--- config.mk ---
export PLATFORM = ihp-sg13g2
export DESIGN_NAME = sar_conv_ctrl
export DESIGN_NICKNAME = d
export VERILOG_FILES = /design/src/rtl/sar_conv_ctrl.sv
export SDC_FILE = /design/constraint.sdc
export NUM_CORES = 1
export LEC_CHECK = 0
export BUFFER_PORTS_ARGS = -buffer_cell sg13g2_buf_2
export CORE_AREA = 17 17 80 83
export DETAILED_ROUTE_END_ITERATION = 8
export DIE_AREA = 0 0 97 100
export PLACE_DENSITY_LB_ADDON = 0.05
export REMOVE_ABC_BUFFERS = 1
export SYNTH_ARGS = -nofsm -noshare
export SYNTH_HDL_FRONTEND = slang
export SYNTH_SLANG_ARGS = --single-unit
--- constraint.sdc ---
create_clock -name clk -period 0.9 [get_ports clk]
set_input_delay 0.18 -clock clk [delete_from_list [all_inputs] [get_ports clk]]
set_output_delay 0.18 -clock clk [all_outputs]
set_load 0.005 [all_outputs]
--- src/rtl/sar_conv_ctrl.sv ---
// SAR-ADC conversion sequencer: sampler timing, binary-search bit trials
// against the comparator, and a valid/ready result port with a sticky
// overrun flag.
//
// state      | meaning
// -----------+------------------------------------------------------------
// ST_IDLE    | waiting for start; DAC parked at mid-scale
// ST_SAMPLE  | sampler switch closed for SAMPLE_CYCLES cycles
// ST_CONVERT | one bit trial per cycle, MSB first; last trial posts result
module sar_conv_ctrl #(
    parameter int NBITS         = 4,
    parameter int SAMPLE_CYCLES = 2
) (
    input  logic             clk,
    input  logic             rst,
    input  logic             start,
    input  logic             cmp_in,
    output logic             sample,
    output logic [NBITS-1:0] dac_code,
    output logic             busy,
    output logic [NBITS-1:0] res_data,
    output logic             res_valid,
    input  logic             res_ready,
    output logic             overrun
);

    localparam int IDX_W = $clog2(NBITS);
    localparam int CNT_W = (SAMPLE_CYCLES > 1) ? $clog2(SAMPLE_CYCLES) : 1;

    localparam logic [NBITS-1:0] MID      = {1'b1, {(NBITS-1){1'b0}}};
    localparam logic [CNT_W-1:0] CNT_LOAD = CNT_W'(SAMPLE_CYCLES - 1);
    localparam logic [IDX_W-1:0] IDX_TOP  = IDX_W'(NBITS - 1);

    localparam logic [1:0] ST_IDLE    = 2'd0;
    localparam logic [1:0] ST_SAMPLE  = 2'd1;
    localparam logic [1:0] ST_CONVERT = 2'd2;

    logic [1:0]       state_q, state_d;
    logic [CNT_W-1:0] cnt_q, cnt_d;
    logic [IDX_W-1:0] idx_q, idx_d;
    logic             sample_q, sample_d;
    logic [NBITS-1:0] dac_q, dac_d;
    logic             busy_q, busy_d;
    logic [NBITS-1:0] res_data_q, res_data_d;
    logic             res_valid_q, res_valid_d;
    logic             overrun_q, overrun_d;

    logic [NBITS-1:0] trial;
    logic             load;
    logic             xfer;

    // Next-state logic: sequencing, bit trials and result handshake.
    always_comb begin
        state_d     = state_q;
        cnt_d       = cnt_q;
        idx_d       = idx_q;
        sample_d    = sample_q;
        dac_d       = dac_q;
        busy_d      = busy_q;
        res_data_d  = res_data_q;
        res_valid_d = res_valid_q;
        overrun_d   = overrun_q;
        trial       = dac_q;
        load        = 1'b0;
        xfer        = res_valid_q & res_ready;

        case (state_q)
            ST_IDLE: begin
                dac_d    = MID;
                sample_d = 1'b0;
                busy_d   = 1'b0;
                if (start) begin
                    state_d  = ST_SAMPLE;
                    sample_d = 1'b1;
                    busy_d   = 1'b1;
                    cnt_d    = CNT_LOAD;
                end
            end
            ST_SAMPLE: begin
                if (cnt_q == '0) begin
                    state_d  = ST_CONVERT;
                    sample_d = 1'b0;
                    idx_d    = IDX_TOP;
                    dac_d    = MID;
                end else begin
                    cnt_d = cnt_q - 1'b1;
                end
            end
            ST_CONVERT: begin
                // The bit under trial is currently 1, so the comparator
                // decision is exactly the value it keeps.
                trial[idx_q] = cmp_in;
                if (idx_q != '0) begin
                    trial[idx_q - 1'b1] = 1'b1;
                    idx_d = idx_q - 1'b1;
                    dac_d = trial;
                end else begin
                    load       = 1'b1;
                    res_data_d = trial;
                    dac_d      = MID;
                    if (start) begin
                        state_d  = ST_SAMPLE;
                        sample_d = 1'b1;
                        cnt_d    = CNT_LOAD;
                    end else begin
                        state_d = ST_IDLE;
                        busy_d  = 1'b0;
                    end
                end
            end
            default: begin
                state_d  = ST_IDLE;
                sample_d = 1'b0;
                busy_d   = 1'b0;
                dac_d    = MID;
            end
        endcase

        // A load on a transfer edge replaces the consumed result cleanly;
        // only a load over an unconsumed result counts as an overrun.
        if (load) begin
            res_valid_d = 1'b1;
            if (res_valid_q && !res_ready) begin
                overrun_d = 1'b1;
            end else if (xfer) begin
                overrun_d = 1'b0;
            end
        end else if (xfer) begin
            res_valid_d = 1'b0;
            overrun_d   = 1'b0;
        end
    end

    // State registers; reset aborts any conversion in flight.
    always_ff @(posedge clk or negedge rst) begin
        if (!rst) begin
            state_q     <= ST_IDLE;
            cnt_q       <= '0;
            idx_q       <= '0;
            sample_q    <= 1'b0;
            dac_q       <= MID;
            busy_q      <= 1'b0;
            res_data_q  <= '0;
            res_valid_q <= 1'b0;
            overrun_q   <= 1'b0;
        end else begin
            state_q     <= state_d;
            cnt_q       <= cnt_d;
            idx_q       <= idx_d;
            sample_q    <= sample_d;
            dac_q       <= dac_d;
            busy_q      <= busy_d;
            res_data_q  <= res_data_d;
            res_valid_q <= res_valid_d;
            overrun_q   <= overrun_d;
        end
    end

    assign sample    = sample_q;
    assign dac_code  = dac_q;
    assign busy      = busy_q;
    assign res_data  = res_data_q;
    assign res_valid = res_valid_q;
    assign overrun   = overrun_q;

endmodule

==> flow_summary_export.csv, run 1 <==
group,metric,value,unit
worst_setup_path,r2r_start,"state_q[0]",
logic_synthesis,synth_area,0.00147,mm2
timing,setup_viol,0,
worst_setup_path,r2r_slack,0.09,ns
hold_path,hp-start,"res_ready",
worst_setup_path,worstPathCellList,"buf_2 -> nor2b_1 -> a22oi_1 -> o21ai_1",
floorplan,die_w,97,um
hold_path,min_path_cells,2,
worst_setup_path,cp_max_fo,8,
cts,cts.sinks,17,
global_route,grt_pass1_vias,651,
route,antenna_left,0,
outcome,status,"completed",
timing,hold_viol_final,0,
route,dr.pass1.iters,4,
global_route,grt_pass1_wl,4010,um
worst_setup_path,slowest_delay,0.24,ns
logic_synthesis,synthCells,79,
logic_synthesis,synth_most_common_cell,"dfrbpq_1",
global_route,grt_usage,4.01,%
logic_synthesis,ys_seq_area_share,56.7,%
worst_setup_path,slowest_stage,"dfrbpq_1",
finish,finalInstanceArea,0.00170,mm2
worst_setup_path,crit_start,"state_q[0]",
route,routed_wl,2460,um
timing,rsz0062_at_grt,"no",
floorplan,pin_count,17,
pwr,vdd_drop_max,6950,uV
logic_synthesis,ys.flop_type,"dfrbpq_1",
floorplan,fp.dieH,100,um
worst_setup_path,end_kind,"flop",
logic_synthesis,yosys-top-cells-count,"17 x dfrbpq_1, 11 x o21ai_1, 6 x inv_1",
floorplan,num_rows,16,
worst_setup_path,reg2reg_to,"idx_q[0]",
logic_synthesis,synth_area_leaders,"dfrbpq_1 57%, o21ai_1 6.8%, mux2_1 4.9%",
route,drt_iter0_drc,46,
route,vias_per_cell,5.54,
route,wl_metal3,1110,um
cts,clk_pin_slew,0.07,ns
finish,multi_input_area,552,um2
route,num_vias,604,
timing,slew_headroom,92.2,%
global_route,antenna_found_initial,0,
route,wl_metal4,17,um
floorplan,nWellTaps,0,
floorplan,core-area,0.00377,mm2
worst_setup_path,reg2regPathDepth,4,
global_route,grt_max_degree,9,
worst_setup_path,required,0.96,ns
timing,drv_fanout,0,
logic_synthesis,ys_warn_count,1,
hold_path,timing.hold.worst.class,"input pin to flop",
route,drc_errors,0,
finish,syn_to_final_growth,16.1,%
cts,cts-root-buf,"buf_2",
logic_synthesis,synth_cell_types,22,
global_route,gr-total-overflow,0,
timing,slew_viol_final,0,
cts,numCtsBuffers,5,
pwr,power.density,1600,mW/mm2
cts,ctsHtreeMaxLevel,2,
logic_synthesis,synth_seq_cells,17,
worst_setup_path,arrival,0.88,ns
timing,tns,0,ns
logic_synthesis,synth.avg_cell_area,18.6,um2
cts,clock_path_buffers,2,
route,metal2Wirelength,1330,um
cts,clk_latency,0.20,ns
placement,gp_congestion,0.450,
timing,skew,0.0123,ns
finish,diodes,0,
timing,worstMarginPinSlew,0.196,ns
placement,io_buffers,16,
cts,holdBufCountCts,0,
job,maxCapViolations,0,
finish,drive_gt1_share,25.7,%
finish,regArea,833,um2
pwr,p_leak,135,nW
placement,dp_hpwl,1840,um
floorplan,die_area,0.00970,mm2
worst_setup_path,critPathKind,"flop to flop",
finish,fin_nets,113,
route,wire_per_inst,22.5,um
floorplan,start_util,38.9,%
timing,finalCriticalPeriod,0.813,ns
cts,cts_tree,"built",
worst_setup_path,crit_end,"idx_q[0]",
worst_setup_path,worst_setup_path_start_kind,"flop",
timing,post-route-period-util,90.3,%
placement,dpl_cell_area,0.00164,mm2
logic_synthesis,synth_top_area_share,56.7,%
pwr,total_power,0.00272,W
finish,nFillCells,237,
logic_synthesis,yosysTopAreaCell,"dfrbpq_1",
timing,fmax,1230,MHz
==> through the flow <==
stage / instances / util [%] / setup WS, ns / hold slack (ns)
2_1_floorplan: 75 / - / 0.149 / 0.259
3_3_place_gp: 101 / 43.4 / 0.0778 / 0.279
3_5_place_dp: 101 / 43.4 / 0.0792 / 0.285
4_1_cts: 109 / 45.0 / 0.0509 / 0.131
5_1_grt: 109 / 45.1 / 0.0194 / 0.115
6_report: 109 / 45.1 / 0.0870 / 0.132
==> power by group <==
part	internal, W	switching (W)
combinational	0.000433	0.000388
clock	0.000121	0.000186
sequential	0.00144	0.000149
==> critical path: cells and delay by family (launching register included) <==
kind	cells	cell delay (ns)
AO/OA/AOI/OAI	2	0.13
buffers and inverters	1	0.14
AND/OR/NAND/NOR	1	0.16
flip-flops	1	0.24
==> per-layer routing <==
metal   share of wire [%]  global-route usage [%]  up-vias
Metal1                  -                       -      345
Metal2                 54                    10.7      253
Metal3                 45                    6.04        6
Metal4               0.69                       0        0
Metal5                  0                       0        -
==> registers in the layout (all words and copies together), names as in the netlist <==
register / cells
res_valid: 1
res_data: 4
cnt_q: 1
dac_code: 4
busy: 1
overrun: 1
sample: 1
idx_q: 2
state_q: 2
==> final cells by class <==
cell class | count | area share, %
Multi-Input combinational cell | 52 | 32.4
Timing Repair Buffer | 26 | 13.2
Inverter | 6 | 1.92
Clock inverter | 3 | 0.958
Sequential cell | 17 | 48.9
Clock buffer | 5 | 2.66
==> layout by cell type (no fill, tap or decap), drive strengths merged <==
cell and count:
a22oi 5, a21oi 2, nand3 3, mux2 4, o21ai 11, nand4 1, nand2 5, nand2b 3
buf 31, nor2b 4, a21o 5, dfrbpq 17, nor2 2, inv 9, or2 2, xor2 1
nor3 1, nand3b 3
==> how the worst min path moves through the flow <==
stage,endpoint,slack (ns)
floorplan,overrun,0.26
CTS,res_valid,0.13
global placement,overrun,0.28
finish,res_valid,0.13
global route,res_valid,0.12
detailed placement,overrun,0.29
==> cells by family (layout without fill, tap and decap cells) <==
family	after synthesis	after routing	share of synthesized area (%)
AOI/OAI and AO/OA	23	23	16.1
muxes	4	4	4.95
buffers and inverters	10	40	5.69
and+or+nand+nor	24	24	15.6
DFF	17	17	56.7
xor gates and xnor gates	1	1	0.989
==> timing repair <==
action / in CTS / in global routing
setup buffers: 0 / 0
gates resized for setup: 0 / 2
endpoints found under the setup margin: 0 / 4
Note: power is estimated with default switching activity, not from simulation.
==> run 2: changes to the inputs <==
Settings changed: ABC_AREA from default to 1.
==> flow_summary_export.csv, run 2 <==
group,metric,value,unit
pwr,power.density,1560,mW/mm2
floorplan,start_util,38.0,%
timing,hold_viol_final,0,
placement,dp_cells,107,
finish,instances_no_fill,115,
worst_setup_path,reg2reg_to,"overrun",
hold_path,min_path_cells,2,
logic_synthesis,synth.avg_cell_area,16.5,um2
timing,finalCriticalPeriod,0.817,ns
placement,io_buffers,16,
logic_synthesis,synth_area,0.00143,mm2
timing,worstMarginPinSlew,0.185,ns
cts,clock_path_buffers,2,
worst_setup_path,crit_end,"overrun",
cts,ctsHtreeMaxLevel,2,
job,maxCapViolations,0,
timing,slew_viol_final,0,
logic_synthesis,yosys-top-cells-count,"20 x nand2_1, 17 x dfrbpq_1, 9 x a21oi_1",
logic_synthesis,ys_warn_count,1,
worst_setup_path,worst_setup_path_start_kind,"flop",
worst_setup_path,cp_max_fo,7,
logic_synthesis,yosysTopAreaCell,"dfrbpq_1",
route,drt_iter0_drc,32,
timing,skew,0.00120,ns
logic_synthesis,synthSimpleGateAreaFrac,25.2,%
finish,layout_common_cells,"22 x buf_2, 20 x nand2_1, 16 x dfrbpq_1, 9 x inv_1, 9 x a21oi_1",
timing,whs,0.127,ns
timing,rsz0062_at_grt,"no",
finish,drive_gt1_share,28.7,%
worst_setup_path,required,0.98,ns
finish,syn_to_final_growth,16.7,%
timing,post-route-period-util,90.7,%
finish,finalInstanceArea,0.00167,mm2
worst_setup_path,arrival,0.89,ns
logic_synthesis,synth_most_common_cell,"nand2_1",
worst_setup_path,crit_start,"state_q[0]",
placement,gp_congestion,0.456,
finish,fin_nets,119,
cts,cts.sinks,17,
logic_synthesis,synth_comb_area_leader,"simple AND/OR/NAND/NOR gates",
worst_setup_path,slowest_stage,"dfrbpq_1",
floorplan,core-area,0.00377,mm2
worst_setup_path,r2r_start,"state_q[0]",
cts,clk_pin_slew,0.05,ns
timing,fmax,1220,MHz
finish,final_common_cell,"buf_2",
logic_synthesis,synth_area_leaders,"dfrbpq_1 58%, nand2_1 10%, a21oi_1 5.7%",
floorplan,die_w,97,um
route,routed_wl,2510,um
logic_synthesis,synthMuxAreaShare,1.27,%
placement,dp_hpwl,1930,um
global_route,grt_pass1_wl,4150,um
route,drc_errors,0,
worst_setup_path,critPathKind,"flop to flop",
logic_synthesis,synth_seq_cells,17,
cts,clk_latency,0.19,ns
logic_synthesis,synth-xor-area-share,0,%
floorplan,fp.dieH,100,um
logic_synthesis,synth_cell_types,15,
global_route,grt_usage,4.29,%
placement,dpl_cell_area,0.00161,mm2
logic_synthesis,synth_top_area_share,58.1,%
timing,setup_viol,0,
floorplan,die_area,0.00970,mm2
pwr,p_leak,137,nW
worst_setup_path,slowest_delay,0.23,ns
floorplan,num_rows,16,
route,num_vias,659,
finish,diodes,0,
logic_synthesis,synth_compound_area_share,10.9,%
floorplan,nWellTaps,0,
floorplan,pin_count,17,
global_route,grt_max_degree,9,
route,antenna_left,0,
finish,nFillCells,242,
cts,cts-root-buf,"buf_2",
route,vias_per_cell,5.73,
cts,cts_tree,"built",
global_route,gr-total-overflow,0,
route,dr.pass1.iters,4,
outcome,status,"completed",
logic_synthesis,ys.flop_type,"dfrbpq_1",
logic_synthesis,synthCells,87,
cts,numCtsBuffers,5,
route,wire_per_inst,21.8,um
timing,tns,0,ns
global_route,antenna_found_initial,0,
global_route,grt_pass1_vias,679,
timing,drv_fanout,0,
worst_setup_path,worstPathCellList,"inv_1 -> nand2_1 -> nor2_2 -> a21oi_2 -> a21oi_2",
worst_setup_path,end_kind,"flop",
timing,slew_headroom,92.6,%
logic_synthesis,ys_seq_area_share,58.1,%
worst_setup_path,reg2regPathDepth,5,
worst_setup_path,path_common_cell,"a21oi_2",
pwr,vdd_drop_max,5880,uV
hold_path,timing.hold.worst.class,"input pin to flop",
worst_setup_path,r2r_slack,0.08,ns
==> run 2: worst min path at each step <==
stage / from / to / slack [ns]
final: res_ready / overrun / 0.13
after floorplan: res_ready / overrun / 0.25
after detailed placement: overrun / overrun / 0.27
after global placement: overrun / overrun / 0.28
after CTS: res_ready / overrun / 0.12
after global routing: res_ready / overrun / 0.11
==> run 2: metal layers <==
| layer | wire length, um | vias up | share of wire (%) | global-route usage, % |
|---|---|---|---|---|
| Metal3 | 1180 | 7 | 47 | 6.65 |
| Metal5 | 0 | - | 0 | 0 |
| Metal1 | - | 351 | - | - |
| Metal4 | 28 | 0 | 1.1 | 0 |
| Metal2 | 1300 | 301 | 52 | 11.2 |
==> run 2: where the power goes <==
part	internal [W]	switching, W
Sequential	0.00145	0.000154
Combinational	0.000321	0.000393
Clock	0.000120	0.000177
==> run 2: layout make-up <==
class / count / area (um2) / area share, %
inverters: 9 / 65.3 / 3.90
clock inverters: 3 / 16.3 / 0.976
repair buffers: 20 / 176 / 10.5
clock buffers: 5 / 45.4 / 2.71
flip-flops and latches: 17 / 835 / 49.9
multi-input cells: 61 / 535 / 32.0
==> run 2: critical path, delay by kind of cell, from the launching register on <==
family | cells | cell delay, ns
compound gates | 2 | 0.15
simple gates | 2 | 0.24
buf+inv | 1 | 0.07
flops | 1 | 0.23
==> run 2: repair_timing <==
action,4_1_cts,5_1_grt
endpoints found under the hold margin,0,0
hold buffers,0,0
endpoints found under the setup margin,0,1
setup buffers,0,0
resized for setup,0,1
==> run 2: per-stage QoR <==
stage	utilization (%)	power (W)	setup slack, ns
after floorplan	-	0.00202	0.175
after global placement	42.6	0.00235	0.101
after detailed placement	42.6	0.00234	0.0938
after CTS	44.3	0.00264	0.0734
after global routing	44.3	0.00281	0.00901
final	44.3	0.00262	0.0834
==> run 2: cell families (layout without fill, tap and decap cells) <==
kind of cell / Yosys count / count (layout)
muxes: 1 / 1
buffers and inverters: 9 / 37
AOI/OAI and AO/OA: 16 / 16
and+or+nand+nor: 44 / 44
DFF: 17 / 17
==> run 3: changes to the inputs <==
==> constraint.sdc (replaced) <==
create_clock -name clk -period 0.9 [get_ports clk]
set_input_delay 0.045 -clock clk [delete_from_list [all_inputs] [get_ports clk]]
set_output_delay 0.045 -clock clk [all_outputs]
set_load 0.005 [all_outputs]
==> flow_summary_export.csv, run 3 (synthesized netlist as in run 2, its figures left out) <==
group,metric,value,unit
finish,final_common_cell,"buf_2",
pwr,switching_share,27.5,%
route,antenna_left,0,
route,num_vias,642,
worst_setup_path,critPathKind,"flop to flop",
finish,fin_util,44.7,%
placement,gp_congestion,0.458,
route,routed.top_layer,"Metal4",
placement,io_buffers,16,
worst_setup_path,reg2reg_to,"overrun",
global_route,grt_pass1_vias,717,
worst_setup_path,end_kind,"flop",
floorplan,nWellTaps,0,
worst_setup_path,reg2regPathDepth,5,
timing,fmax,1250,MHz
timing,slew_headroom,90.8,%
floorplan,start_util,38.0,%
pwr,power.density,1550,mW/mm2
route,wl_metal4,41,um
worst_setup_path,cp_top_family,"simple AND/OR/NAND/NOR gates",
outcome,status,"completed",
finish,fin_nets,120,
floorplan,fp.dieH,100,um
worst_setup_path,worstPathCellList,"inv_1 -> nand2_1 -> nor2_2 -> a21oi_2 -> a21oi_2",
floorplan,die_area,0.00970,mm2
worst_setup_path,slowest_delay,0.22,ns
timing,post-route-period-util,88.7,%
pwr,seqPwrFrac,61.2,%
placement,preCtsSetupSlack,0.0976,ns
pwr,p_switching,0.000719,W
timing,skew,0.00646,ns
timing,tns,0,ns
finish,drive_gt1_share,27.6,%
global_route,grt_max_degree,9,
cts,clk_latency,0.18,ns
floorplan,core-area,0.00377,mm2
worst_setup_path,slowest_stage,"dfrbpq_1",
finish,syn_to_final_growth,17.7,%
timing,slew_viol_final,0,
route,drt_iter0_drc,30,
global_route,grt_usage,4.26,%
worst_setup_path,r2r_start,"state_q[0]",
global_route,gr-total-overflow,0,
route,vias_per_cell,5.53,
finish,diodes,0,
floorplan,pin_count,17,
route,wire_per_inst,21.4,um
timing,drv_fanout,0,
worst_setup_path,path_buf_inv,1,
global_route,antenna_found_initial,0,
timing,finalCriticalPeriod,0.798,ns
route,dr.pass1.iters,4,
job,maxCapViolations,0,
timing,fin_ws,0.102,ns
cts,clock_path_buffers,2,
floorplan,num_rows,16,
hold_path,timing.hold.worst.class,"input pin to async pin",
global_route,grt_pass1_wl,4320,um
pwr,clockPowerShare,11.2,%
worst_setup_path,path_common_cell,"a21oi_2",
pwr,intPower,0.00189,W
timing,hold_viol_final,0,
worst_setup_path,cp_max_fo,7,
cts,cts-root-buf,"buf_2",
route,metal2Wirelength,1270,um
worst_setup_path,worst_setup_path_start_kind,"flop",
timing,rsz0062_at_grt,"no",
finish,nFillCells,241,
route,routed_wl,2480,um
floorplan,die_w,97,um
finish,layout_common_cells,"21 x buf_2, 20 x nand2_1, 16 x dfrbpq_1, 9 x inv_1, 9 x a21oi_1",
cts,numCtsBuffers,5,
worst_setup_path,r2r_slack,0.10,ns
placement,dp_hpwl,1960,um
cts,clk_pin_slew,0.06,ns
timing,worstMarginPinSlew,0.230,ns
pwr,vdd_drop_max,22200,uV
worst_setup_path,required,0.96,ns
worst_setup_path,arrival,0.86,ns
cts,ctsHtreeMaxLevel,2,
route,wl_metal3,1170,um
pwr,p_leak,136,nW
route,drc_errors,0,
pwr,comb_power_share,27.6,%
timing,setup_viol,0,
cts,cts.sinks,17,
cts,cts_tree,"built",
==> run 3: cell count changes in the layout (fill, tap and decap cells not counted) <==
cell,previous run,this run
buf_1,3,4
buf_2,22,21
dlygate4sd3_1,0,1
==> run 3: timing repair <==
action                                  CTS  global route
endpoints found under the setup margin    0             2
gates resized for setup                   0             1
hold endpoints to repair                  1             0
hold buffers                              1             0
setup buffers                             0             0
==> run 3: how the worst max path moves through the flow <==
stage / startpoint / cells past startpoint / slack (ns) / end
after global routing: state_q[0] / 5 / 0.005 / res_data[1]
after global placement: state_q[1] / 6 / 0.10 / sample
final: state_q[0] / 5 / 0.10 / overrun
after CTS: state_q[1] / 6 / 0.07 / dac_code[3]
after detailed placement: state_q[1] / 6 / 0.1 / dac_code[3]
after floorplan: state_q[1] / 6 / 0.18 / dac_code[3]
==> run 3: per-layer routing <==
metal | vias to the layer above | track usage [%]
Metal4 | 0 | 0
Metal1 | 353 | -
Metal5 | - | 0
Metal3 | 6 | 7.06
Metal2 | 283 | 10.4
==> run 3: final cells by class <==
class,instances,area [um2],area share [%]
Sequential cell,17,835,49.5
Clock buffer,5,45.4,2.69
Inverter,9,65.3,3.87
Multi-Input combinational cell,61,535,31.7
Clock inverter,3,16.3,0.968
Timing Repair Buffer,21,191,11.3
==> run 3: through the flow <==
| stage | std cells | hold slack, ns | total power (W) | instance area, um2 |
|---|---|---|---|---|
| after CTS | 116 | 0.0292 | 0.00264 | 1690 |
| after floorplan | 87 | 0.112 | 0.00202 | 1430 |
| final | 116 | 0.0345 | 0.00261 | 1690 |
| after global routing | 116 | 0.0175 | 0.00281 | 1690 |
| after detailed placement | 107 | 0.189 | 0.00234 | 1610 |
| after global placement | 107 | 0.193 | 0.00235 | 1610 |
==> run 3: power groups by stage <==
stage | clock [W] | combinational [W] | sequential, W
2_1_floorplan | 0 | 0.000419 | 0.00161
3_3_place_gp | 0 | 0.000736 | 0.00162
3_5_place_dp | 0 | 0.000726 | 0.00162
4_1_cts | 0.000301 | 0.000741 | 0.00160
5_1_grt | 0.000344 | 0.000840 | 0.00163
6_report | 0.000294 | 0.000720 | 0.00160
